File: src/rtl/store_buffer_if.sv
// store_buffer_if: push, dmem drain and load-forward signals of the store buffer.
interface store_buffer_if;
  logic        push;
  logic [31:0] push_addr;
  logic [3:0]  push_wmask;
  logic [31:0] push_wdata;
  logic        store_buffer_full;
  logic        store_buffer_empty;
  logic [31:0] dmem_addr;
  logic [3:0]  dmem_wmask;
  logic [31:0] dmem_wdata;
  logic        dmem_write;
  logic        dmem_resp;
  logic [31:0] ld_addr;
  logic [3:0]  fwd_mask;
  logic [31:0] fwd_data;
  modport master (
    output push, push_addr, push_wmask, push_wdata, dmem_resp, ld_addr,
    input  store_buffer_full, store_buffer_empty, dmem_addr, dmem_wmask, dmem_wdata, dmem_write,
           fwd_mask, fwd_data
  );
  modport slave (
    input  push, push_addr, push_wmask, push_wdata, dmem_resp, ld_addr,
    output store_buffer_full, store_buffer_empty, dmem_addr, dmem_wmask, dmem_wdata, dmem_write,
           fwd_mask, fwd_data
  );
endinterface

File: src/rtl/store_buffer.sv
// store_buffer: committed-store FIFO draining to dmem with load forwarding.
// Define STORE_BUFFER_COALESCE_EN to merge same-word pushes into the youngest entry.
module store_buffer #(
  parameter int SB_DEPTH    = 2,
  parameter int SB_NUM_ELEM = 2**SB_DEPTH
) (
  input logic          clk,
  input logic          rst,
  store_buffer_if.slave sb
);
  localparam logic [0:0] IDLE = 1'b0;
  localparam logic [0:0] BUSY = 1'b1;
  typedef logic [SB_DEPTH-1:0] ptr_t;
  typedef logic [SB_DEPTH:0] cnt_t;
  logic [0:0]  state_q, state_d;
  ptr_t        head_q, head_d, tail_q, tail_d, young, idx;
  cnt_t        count_q, count_d;
  logic        valid_q [SB_NUM_ELEM];
  logic        valid_d [SB_NUM_ELEM];
  logic [29:0] addr_q  [SB_NUM_ELEM];
  logic [29:0] addr_d  [SB_NUM_ELEM];
  logic [3:0]  mask_q  [SB_NUM_ELEM];
  logic [3:0]  mask_d  [SB_NUM_ELEM];
  logic [31:0] data_q  [SB_NUM_ELEM];
  logic [31:0] data_d  [SB_NUM_ELEM];
  logic        full, busy, drain, accept, merge, unused_bits;
  logic [3:0]  fwd_mask;
  logic [31:0] fwd_data;
  assign full        = count_q == cnt_t'(SB_NUM_ELEM);
  assign busy        = state_q == BUSY;
  assign drain       = busy && sb.dmem_resp;
  assign accept      = sb.push && (!full || drain);
  assign young       = tail_q - ptr_t'(1);
  assign unused_bits = ^{sb.push_addr[1:0], sb.ld_addr[1:0]};
`ifdef STORE_BUFFER_COALESCE_EN
  assign merge = valid_q[young] && addr_q[young] == sb.push_addr[31:2] && !(busy && young == head_q);
`else
  assign merge = 1'b0;
`endif
  assign sb.store_buffer_full  = full;
  assign sb.store_buffer_empty = count_q == '0;
  assign sb.dmem_write         = busy;
  assign sb.dmem_addr          = busy ? {addr_q[head_q], 2'b00} : '0;
  assign sb.dmem_wmask         = busy ? mask_q[head_q] : '0;
  assign sb.dmem_wdata         = busy ? data_q[head_q] : '0;
  assign sb.fwd_mask           = fwd_mask;
  assign sb.fwd_data           = fwd_data;
  // A push that lands in the slot freed by a same-cycle drain overrides the clear.
  always_comb begin
    valid_d = valid_q;
    addr_d  = addr_q;
    mask_d  = mask_q;
    data_d  = data_q;
    head_d  = head_q + ptr_t'(drain);
    tail_d  = tail_q + ptr_t'(accept && !merge);
    count_d = count_q + cnt_t'(accept && !merge) - cnt_t'(drain);
    if (drain) valid_d[head_q] = 1'b0;
    if (accept && merge) begin
      mask_d[young] = mask_q[young] | sb.push_wmask;
      for (int b = 0; b < 4; b++)
        data_d[young][8*b +: 8] = sb.push_wmask[b] ? sb.push_wdata[8*b +: 8] : data_q[young][8*b +: 8];
    end else if (accept) begin
      valid_d[tail_q] = 1'b1;
      addr_d[tail_q]  = sb.push_addr[31:2];
      mask_d[tail_q]  = sb.push_wmask;
      data_d[tail_q]  = sb.push_wdata;
    end
    state_d = !busy ? (count_q != '0 ? BUSY : IDLE) : (drain && count_d == '0 ? IDLE : BUSY);
  end
  // Walk oldest to youngest so younger matches overwrite older lanes.
  always_comb begin
    fwd_mask = '0;
    fwd_data = '0;
    idx      = head_q;
    for (int k = 0; k < SB_NUM_ELEM; k++) begin
      idx = head_q + ptr_t'(k);
      if (valid_q[idx] && addr_q[idx] == sb.ld_addr[31:2])
        for (int b = 0; b < 4; b++)
          if (mask_q[idx][b]) begin
            fwd_mask[b]          = 1'b1;
            fwd_data[8*b +: 8]   = data_q[idx][8*b +: 8];
          end
    end
  end
  always_ff @(posedge clk) begin
    if (rst) begin
      state_q <= IDLE;
      head_q  <= '0;
      tail_q  <= '0;
      count_q <= '0;
      for (int i = 0; i < SB_NUM_ELEM; i++) begin
        valid_q[i] <= 1'b0;
        addr_q[i]  <= '0;
        mask_q[i]  <= '0;
        data_q[i]  <= '0;
      end
    end else begin
      state_q <= state_d;
      head_q  <= head_d;
      tail_q  <= tail_d;
      count_q <= count_d;
      valid_q <= valid_d;
      addr_q  <= addr_d;
      mask_q  <= mask_d;
      data_q  <= data_d;
    end
  end
  always_ff @(posedge clk)
    if (!rst) assert (!(sb.push && full && !drain));
endmodule

File: src/flat_wrapper.sv
// flat-port wrapper written by rule: the top's interface ports become plain ports
module store_buffer_flat 
#(
  parameter int SB_DEPTH    = 2,
  parameter int SB_NUM_ELEM = 2**SB_DEPTH
)
  (clk, rst, sb_push, sb_push_addr, sb_push_wmask, sb_push_wdata, sb_dmem_resp, sb_ld_addr, sb_store_buffer_full, sb_store_buffer_empty, sb_dmem_addr, sb_dmem_wmask, sb_dmem_wdata, sb_dmem_write, sb_fwd_mask, sb_fwd_data);
  store_buffer_if sb_i ();
  input logic clk;
  input logic rst;
  input wire logic [$bits(sb_i.push)-1:0] sb_push;
  input wire logic [$bits(sb_i.push_addr)-1:0] sb_push_addr;
  input wire logic [$bits(sb_i.push_wmask)-1:0] sb_push_wmask;
  input wire logic [$bits(sb_i.push_wdata)-1:0] sb_push_wdata;
  input wire logic [$bits(sb_i.dmem_resp)-1:0] sb_dmem_resp;
  input wire logic [$bits(sb_i.ld_addr)-1:0] sb_ld_addr;
  output wire logic [$bits(sb_i.store_buffer_full)-1:0] sb_store_buffer_full;
  output wire logic [$bits(sb_i.store_buffer_empty)-1:0] sb_store_buffer_empty;
  output wire logic [$bits(sb_i.dmem_addr)-1:0] sb_dmem_addr;
  output wire logic [$bits(sb_i.dmem_wmask)-1:0] sb_dmem_wmask;
  output wire logic [$bits(sb_i.dmem_wdata)-1:0] sb_dmem_wdata;
  output wire logic [$bits(sb_i.dmem_write)-1:0] sb_dmem_write;
  output wire logic [$bits(sb_i.fwd_mask)-1:0] sb_fwd_mask;
  output wire logic [$bits(sb_i.fwd_data)-1:0] sb_fwd_data;
  assign sb_i.push = sb_push;
  assign sb_i.push_addr = sb_push_addr;
  assign sb_i.push_wmask = sb_push_wmask;
  assign sb_i.push_wdata = sb_push_wdata;
  assign sb_i.dmem_resp = sb_dmem_resp;
  assign sb_i.ld_addr = sb_ld_addr;
  assign sb_store_buffer_full = sb_i.store_buffer_full;
  assign sb_store_buffer_empty = sb_i.store_buffer_empty;
  assign sb_dmem_addr = sb_i.dmem_addr;
  assign sb_dmem_wmask = sb_i.dmem_wmask;
  assign sb_dmem_wdata = sb_i.dmem_wdata;
  assign sb_dmem_write = sb_i.dmem_write;
  assign sb_fwd_mask = sb_i.fwd_mask;
  assign sb_fwd_data = sb_i.fwd_data;
  store_buffer #(.SB_DEPTH(SB_DEPTH), .SB_NUM_ELEM(SB_NUM_ELEM)) u_core (.clk(clk), .rst(rst), .sb(sb_i));
endmodule
File: config.mk
export PLATFORM = asap7
export DESIGN_NAME = store_buffer_flat
export DESIGN_NICKNAME = d
export VERILOG_FILES = /design/src/rtl/store_buffer_if.sv /design/src/rtl/store_buffer.sv /design/src/flat_wrapper.sv
export SDC_FILE = /design/constraint.sdc
export NUM_CORES = 1
export LEC_CHECK = 0
export ABC_AREA = 1
export BUFFER_PORTS_ARGS = -buffer_cell BUFx2_ASAP7_75t_R
export CORE_MARGIN = 1.2
export CORE_UTILIZATION = 56
export CORNER = BC
export DETAILED_ROUTE_END_ITERATION = 8
export PLACE_DENSITY = 0.8
export SYNTH_ARGS = -nofsm -noshare
export SYNTH_HDL_FRONTEND = slang
export SYNTH_SLANG_ARGS = --single-unit
File: constraint.sdc
# times in ps, capacitances in fF
create_clock -name clk -period 325 [get_ports clk]
set_input_delay 32.5 -clock clk [delete_from_list [all_inputs] [get_ports clk]]
set_output_delay 32.5 -clock clk [all_outputs]
set_load 0.5 [all_outputs]
==> results by group, run 1 <==
CTS
  • Clock slew seen by the registers of the worst setup and hold paths: 16 ps
  • # clock sinks: 276
  • CTS buffer count: 17
  • Root Buffer: BUFx8
  • Clk Latency, worst-skew pair: 70 ps
  • CTS tree: done
  • Clock Path Buffers: 3
  • H-tree Lvls: 1

Power and ir drop
  • Worst vdd ir: 6.632 mV
  • Cell Pwr Density: 16400 nW/um^2
  • Total power: 7.566 mW
  • Sw frac: 42.56%
  • Internal power: 4.346 mW
  • Reg power frac: 22.9%
  • Combinational cell fraction of total power: 61.7%
  • Switching Power: 3.220 mW
  • Clk network pwr share: 15.4%
  • P_leak: 340.4 nW

Floorplanning
  • DIE AREA: 807.9 um^2
  • Starting Density: 56.93%
  • Die height: 28.42 um
  • Io pins: 211
  • Std cell rows: 95
  • Die width: 28.42 um
  • Core Area: 666.2 um^2

Logic synthesis
  • Distinct cells, synth: 31
  • Seq/Total Area, Yosys: 21.22%
  • Post-synth top cells: NAND2x1 (735), NOR2x1 (620), AO21x1 (313)
  • FFs w/ async S/R, synth: 0%
  • Count leader, synth: NAND2x1
  • Post-Synthesis Mean Instance Area: 0.1107 um^2
  • Cell taking the most area after synthesis: DFFHQNx1
  • Synthesis Warnings: 1
  • Synth Register Bits: 276
  • Synth Cell Area: 379.3 um^2
  • Post-Synthesis Cells: 3427
  • Synth top area share: 21.22%
  • Area contributors post-synth: DFFHQNx1 (21%), NAND2x1 (17%), NOR2x1 (14%), OA211x2 (8.1%), OAI21x1 (8.0%)
  • Main synth FF type: DFFHQNx1

Placed design
  • DP Area: 424.9 um^2
  • Final HPWL DP: 7.532 mm
  • I/O Buffers: 204
  • GP Congestion: 0.6171

Layout
  • Share of cells above drive strength 1: 35.36%
  • Multi-input logic area: 277.5 um^2
  • Layout area overhead: 21.66%
  • Sequential Area: 80.54 um^2
  • # nets final: 4135
  • Finished Cell Area: 461.4 um^2
  • # fillers: 3200
  • Diodes inserted: 0

Job
  • Max cap viols: 0

Setup path
  • Crit-path cells: BUFx6f -> BUFx6f -> BUFx12f -> NAND2x1 -> AOI21x1 -> NOR2x1 -> XOR2x2 -> NOR3x1 -> NAND2x1 -> NOR2x2 -> NAND2x2 -> BUFx6f -> NOR3x2 -> NOR2x1 -> OAI21x1 -> NAND2x1 -> BUFx2
  • Crit path kind: register to output pin
  • Buf+Inv Stages, Crit Path: 5
  • Max FO, Critical Path: 20
  • CP Launch Type: register
  • Worst R2R Start: u_core.sb.dmem_write$_SDFF_PP0_
  • Setup crit end kind: output pin
  • Crit path from: u_core.head_q[0]$_SDFF_PP0_
  • Slowest cell on the critical path: DFFHQNx3
  • Slowest Stage Delay on Critical Path: 58 ps
  • Crit path max-delay family: simple AND/OR/NAND/NOR gates
  • WP data required: 293 ps
  • Critical Path AT: 429 ps

STA
  • Fin Clk Skew: 6.966 ps
  • Final setup vio count: 72
  • RSZ-0062 raised after global routing: yes
  • Final period util: 141.9%
  • Fin. Hold Viols: 0
  • Worst slew pin tran: 218.0 ps
  • Max_slew headroom: 31.89%
  • Hold_ws: 2.300 ps
  • Max frequency: 2168 MHz
  • Final min period: 461.3 ps
  • Final Max Slew Viols: 0
  • Final Worst Setup Slack: -136.3 ps

Global route
  • Global route total overflow: 0
  • Largest net degree at the start of global routing: 81
  • Overall Global Routing Usage: 14.65%
  • First-pass GRT wire length: 15.23 mm
  • Vias in the first global route: 28420

Routing
  • Iter 0 DRT Violations: 663
  • Vias: 32920
  • Routed WL per cell: 2.416 um
  • Via-to-Cell Ratio: 7.692
  • First-pass detailed-route iteration total: 4
  • DR DRC count: 0
  • ANT nets after route: 0
  • WL final: 10.34 mm

Min path
  • Worst hold path type: input port to register
  • Worst Min Path Start: sb_push_addr[3]

Run status
  • Failing checks: negative setup slack
  • Outcome: finished with violations
==> stage by stage <==
step           setup slack (ps)  std cells  TNS (ps)  utilization [%]
2_1_floorplan            -6.026       3428    -188.6                -
3_3_place_gp             -51.44       4046     -1717            63.78
3_5_place_dp             -53.62       4046     -1786            63.78
4_1_cts                  -124.5       4258     -5300            67.93
5_1_grt                  -145.0       4279     -6544            69.25
6_report                 -136.3       4279     -6102            69.25
==> repair_timing <==
action	in CTS	in global routing
hold buffers	128	1
endpoints found under the hold margin	271	2
resized for setup	112	133
pin swaps	25	53
setup buffers	36	14
cloned	18	6
setup endpoints to repair	74	80
==> worst paths after layout <==
path / to / slack (ps) / depth (start not counted)
worst max-delay path: sb_fwd_data[18] / -136 / 17
worst min-delay path: u_core.addr_q[61]$_SDFFE_PP0P_ / 2 / 3
worst max register to register: u_core.addr_q[87]$_SDFFE_PP0P_ / 43 / 8
worst min register to register: u_core.tail_q[0]$_SDFF_PP0_ / 50 / 2
==> cell families (layout without fill, tap and decap cells) <==
| family | after synthesis | count (layout) | share of synthesized area [%] |
|---|---|---|---|
| and+or+nand+nor | 1650 | 1657 | 40.08 |
| buffers and inverters | 432 | 1037 | 7.508 |
| DFF | 276 | 276 | 21.22 |
| xor gates and xnor gates | 18 | 19 | 0.7612 |
| adders and majority gates | 1 | 1 | 0.05382 |
| AOI/OAI and AO/OA | 1049 | 1049 | 30.36 |
| other | 1 | 2 | 0.01153 |
==> sequential cells by signal, summed over array words and instances (netlist names) <==
| name | flops |
|---|---|
| u_core.tail_q | 2 |
| u_core.data_q | 128 |
| u_core.sb.dmem_write | 1 |
| u_core.mask_q | 16 |
| u_core.head_q | 2 |
| u_core.count_q | 3 |
| u_core.valid_q | 4 |
| u_core.addr_q | 120 |
==> layout make-up <==
class | count | area share (%)
Tap cell | 238 | 1.504
Clock inverter | 5 | 0.1074
Sequential cell | 276 | 17.46
Timing Repair Buffer | 843 | 17.57
Multi-Input combinational cell | 2726 | 60.15
Clock buffer | 25 | 1.590
Tie cell | 2 | 0.01896
Inverter | 163 | 1.590
Timing Repair inverter | 1 | 0.01896
==> power by group through the flow <==
stage	registers (mW)	logic [mW]	clock network, mW
2_1_floorplan	1.74	3.37	0
3_3_place_gp	1.77	4.21	0
5_1_grt	1.74	4.82	1.20
3_5_place_dp	1.77	4.25	0
4_1_cts	1.73	4.48	1.16
6_report	1.73	4.67	1.17
==> cells in the final DEF (no fill, tap or decap), types with 89 or more instances in the layout <==
master	instances
AND2x2	132
AO21x1	307
AOI21x1	163
BUFx2	311
BUFx3	396
BUFx6f	89
DFFHQNx1	274
INVx1	160
NAND2x1	709
NOR2x1	577
OA211x2	264
OAI21x1	260
==> layer usage <==
metal	vias to the layer above	track usage (%)	share of wire, %	routed length [um]
M4	274	4.275	16	1638
M5	8	2.410	2.9	296
M3	2542	28.90	47	4874
M2	17550	35.73	34	3528
M6	0	0	0.0097	1
M1	12540	-	-	-
M7	-	0	0	0
==> tightest hold or removal path: cells and delay by family <==
family,cells,cell delay (ps)
compound gates,1,22
buf+inv,2,29
Power figures use the tool's default switching activity.
==> run 2, diff against run 1 <==
Settings changed: SETUP_SLACK_MARGIN set to 15.0.
==> run 2 against run 1 <==
Net effect:
- the flow still finishes with violations (negative setup slack)
- setup slack better by 1.5 ps
- cell area increased by 0.69%
- global-route usage grew 0.11 points
- final cell count grew 0.33%
- highest routed layer unchanged
- largest power group unchanged
- wire length rose by 1.8%
==> results by group, run 2 (synthesized netlist as in run 1, its figures left out) <==
CTS
  • Clock Path Buffers: 3 (unchanged)
  • H-tree Lvls: 1 (unchanged)
  • CTS tree: done (unchanged)
  • Root Buffer: BUFx8 (unchanged)
  • # clock sinks: 276 (unchanged)
  • Clock slew seen by the registers of the worst setup and hold paths: 16 ps (about the same)
  • Clk Latency, worst-skew pair: 69 ps (was 70 ps)
  • CTS buffer count: 17 (unchanged)

Routing
  • WL final: 10.53 mm (was 10.34 mm)
  • DR DRC count: 0 (unchanged)
  • Iter 0 DRT Violations: 636 (was 663)
  • First-pass detailed-route iteration total: 7 (was 4)
  • ANT nets after route: 0 (unchanged)
  • Vias: 33060 (was 32920)
  • Routed WL per cell: 2.453 um (was 2.416 um)
  • Via-to-Cell Ratio: 7.701 (was 7.692)

Power and ir drop
  • Reg power frac: 22.7% (was 22.9%)
  • Sw frac: 42.44% (was 42.56%)
  • Switching Power: 3.247 mW (was 3.220 mW)
  • Clk network pwr share: 15.3% (was 15.4%)
  • Combinational cell fraction of total power: 62.1% (was 61.7%)
  • P_leak: 346.3 nW (was 340.4 nW)
  • Internal power: 4.403 mW (was 4.346 mW)
  • Cell Pwr Density: 16470 nW/um^2 (was 16400 nW/um^2)
  • Worst vdd ir: 6.069 mV (was 6.632 mV)

Layout
  • Finished Layout Cells: 4293 (was 4279)
  • Largest register FFs: 128 (unchanged)
  • Share of cells above drive strength 1: 35.59% (was 35.36%)
  • Commonest non-fill, non-tap cells in the layout: NAND2x1 (703), NOR2x1 (589), BUFx3 (397) (was NAND2x1 (709), NOR2x1 (577), BUFx3 (396))
  • # fillers: 3140 (was 3200)
  • # nets final: 4149 (was 4135)
  • Diodes inserted: 0 (unchanged)
  • Largest regs: u_core.data_q x128, u_core.addr_q x120, u_core.mask_q x16 (unchanged)
  • Layout area overhead: 22.50% (was 21.66%)
  • Most common cell after layout, fill and taps aside: NAND2x1 (unchanged)
  • Top reg by flops: u_core.data_q (unchanged)
  • Finished Cell Area: 464.6 um^2 (was 461.4 um^2)

Placed design
  • Final HPWL DP: 7.532 mm (unchanged)
  • Cells after DPL: 4046 (unchanged)
  • I/O Buffers: 204 (unchanged)
  • GP Congestion: 0.6171 (unchanged)
  • DP Area: 424.9 um^2 (unchanged)

STA
  • Final setup vio count: 71 (was 72)
  • Final Max Slew Viols: 0 (unchanged)
  • Final min period: 459.8 ps (was 461.3 ps)
  • Worst slew pin tran: 175.9 ps (was 218.0 ps)
  • RSZ-0062 raised after global routing: yes (unchanged)
  • Max_slew headroom: 45.05% (was 31.89%)
  • Fin Clk Skew: 6.304 ps (was 6.966 ps)
  • Final period util: 141.5% (was 141.9%)
  • Fin. Hold Viols: 0 (unchanged)
  • Max frequency: 2175 MHz (was 2168 MHz)
  • Final Worst Setup Slack: -134.8 ps (was -136.3 ps)

Floorplanning
  • Die height: 28.42 um (unchanged)
  • Std cell rows: 95 (unchanged)
  • DIE AREA: 807.9 um^2 (unchanged)
  • Io pins: 211 (unchanged)
  • Die width: 28.42 um (unchanged)
  • Starting Density: 56.93% (unchanged)
  • Core Area: 666.2 um^2 (unchanged)

Setup path
  • WP data required: 293 ps (about the same)
  • Crit path kind: register to output pin (unchanged)
  • Setup crit end kind: output pin (unchanged)
  • Max FO, Critical Path: 26 (was 20)
  • Critical Path AT: 427 ps (was 429 ps)
  • CP Launch Type: register (unchanged)

Min path
  • Worst hold path type: input port to register (unchanged)

Run status
  • Outcome: finished with violations (unchanged)
  • Failing checks: negative setup slack (unchanged)

Global route
  • First-pass GRT wire length: 15.34 mm (was 15.23 mm)
  • Largest net degree at the start of global routing: 81 (unchanged)
  • Overall Global Routing Usage: 14.76% (was 14.65%)
  • Global route total overflow: 0 (unchanged)
  • Vias in the first global route: 28570 (was 28420)

Job
  • Max cap viols: 0 (unchanged)
-- run 2: path summary, 6_finish.rpt --
path / from / to / slack [ps] / cells past startpoint
min: sb_push_addr[28] / u_core.addr_q[116]$_SDFFE_PP0P_ / 3 / 3
max: u_core.head_q[0]$_SDFF_PP0_ / sb_fwd_data[2] / -135 / 19
max reg2reg: u_core.sb.dmem_write$_SDFF_PP0_ / u_core.addr_q[87]$_SDFFE_PP0P_ / 46 / 8
min reg2reg: u_core.tail_q[0]$_SDFF_PP0_ / u_core.tail_q[0]$_SDFF_PP0_ / 50 / 2
-- run 2: area by class of cell --
class                           instances  area (um^2)  share of cell area, %
Clock buffer                           25        7.334                  1.579
Clock inverter                          5       0.4957                 0.1067
Inverter                              163        7.407                  1.594
Multi-Input combinational cell       2726        277.1                  59.65
Sequential cell                       276        80.54                  17.34
Tap cell                              238        6.940                  1.494
Tie cell                                2      0.08748                0.01883
Timing Repair Buffer                  857        84.58                  18.21
Timing Repair inverter                  1      0.08748                0.01883
-- run 2: power groups by stage --
stage	registers (mW)	logic (mW)	clock network, mW
final	1.73	4.75	1.17
after detailed placement	1.77	4.25	0
after global placement	1.77	4.21	0
after floorplan	1.74	3.37	0
after CTS	1.73	4.51	1.16
after global routing	1.74	4.90	1.20
-- run 2: worst max-delay path, stage by stage, from the launching register on --
cell and delay [ps]:
DFFHQNx3 57, BUFx6f 20, INVx8 8, BUFx12f 20
NAND2x1 20, NAND3x1 20, NAND2x1 9, NOR2x1 13
NOR2x1 12, NAND2x1 11, NOR2x1 9, NAND2x1 17
NOR2x2 16, NAND2x2 25, BUFx6f 23, NOR3x1 14
NOR2x2 10, OAI21x1 10, NAND2x1 12, BUFx3 14
-- run 2: metrics by stage --
| step | hold slack (ps) | setup TNS [ps] | util (%) | setup slack (ps) | power, mW |
|---|---|---|---|---|---|
| final | 3.166 | -5551 | 69.73 | -134.8 | 7.651 |
| after global routing | 0.4315 | -6295 | 69.73 | -148.9 | 7.841 |
| after CTS | 0.2994 | -5269 | 68.20 | -124.7 | 7.398 |
| after detailed placement | 49.50 | -1786 | 63.78 | -53.62 | 6.018 |
| after global placement | 49.22 | -1717 | 63.78 | -51.44 | 5.978 |
| after floorplan | 43.58 | -188.6 | - | -6.026 | 5.113 |
-- run 2: repair_timing --
| item | CTS | global route |
|---|---|---|
| endpoints found under the setup margin | 87 | 99 |
| hold buffers | 128 | 0 |
| cloned | 20 | 15 |
| resized for setup | 146 | 151 |
| endpoints found under the hold margin | 271 | 0 |
| pin swaps | 33 | 32 |
| setup buffers | 37 | 17 |
-- run 2: routing by layer --
| layer | track usage, % | wire, um |
|---|---|---|
| M2 | 35.95 | 3490 |
| M3 | 29.17 | 4996 |
| M4 | 4.237 | 1756 |
| M5 | 2.475 | 282 |
| M6 | 0 | 5 |
| M7 | 0 | 0 |
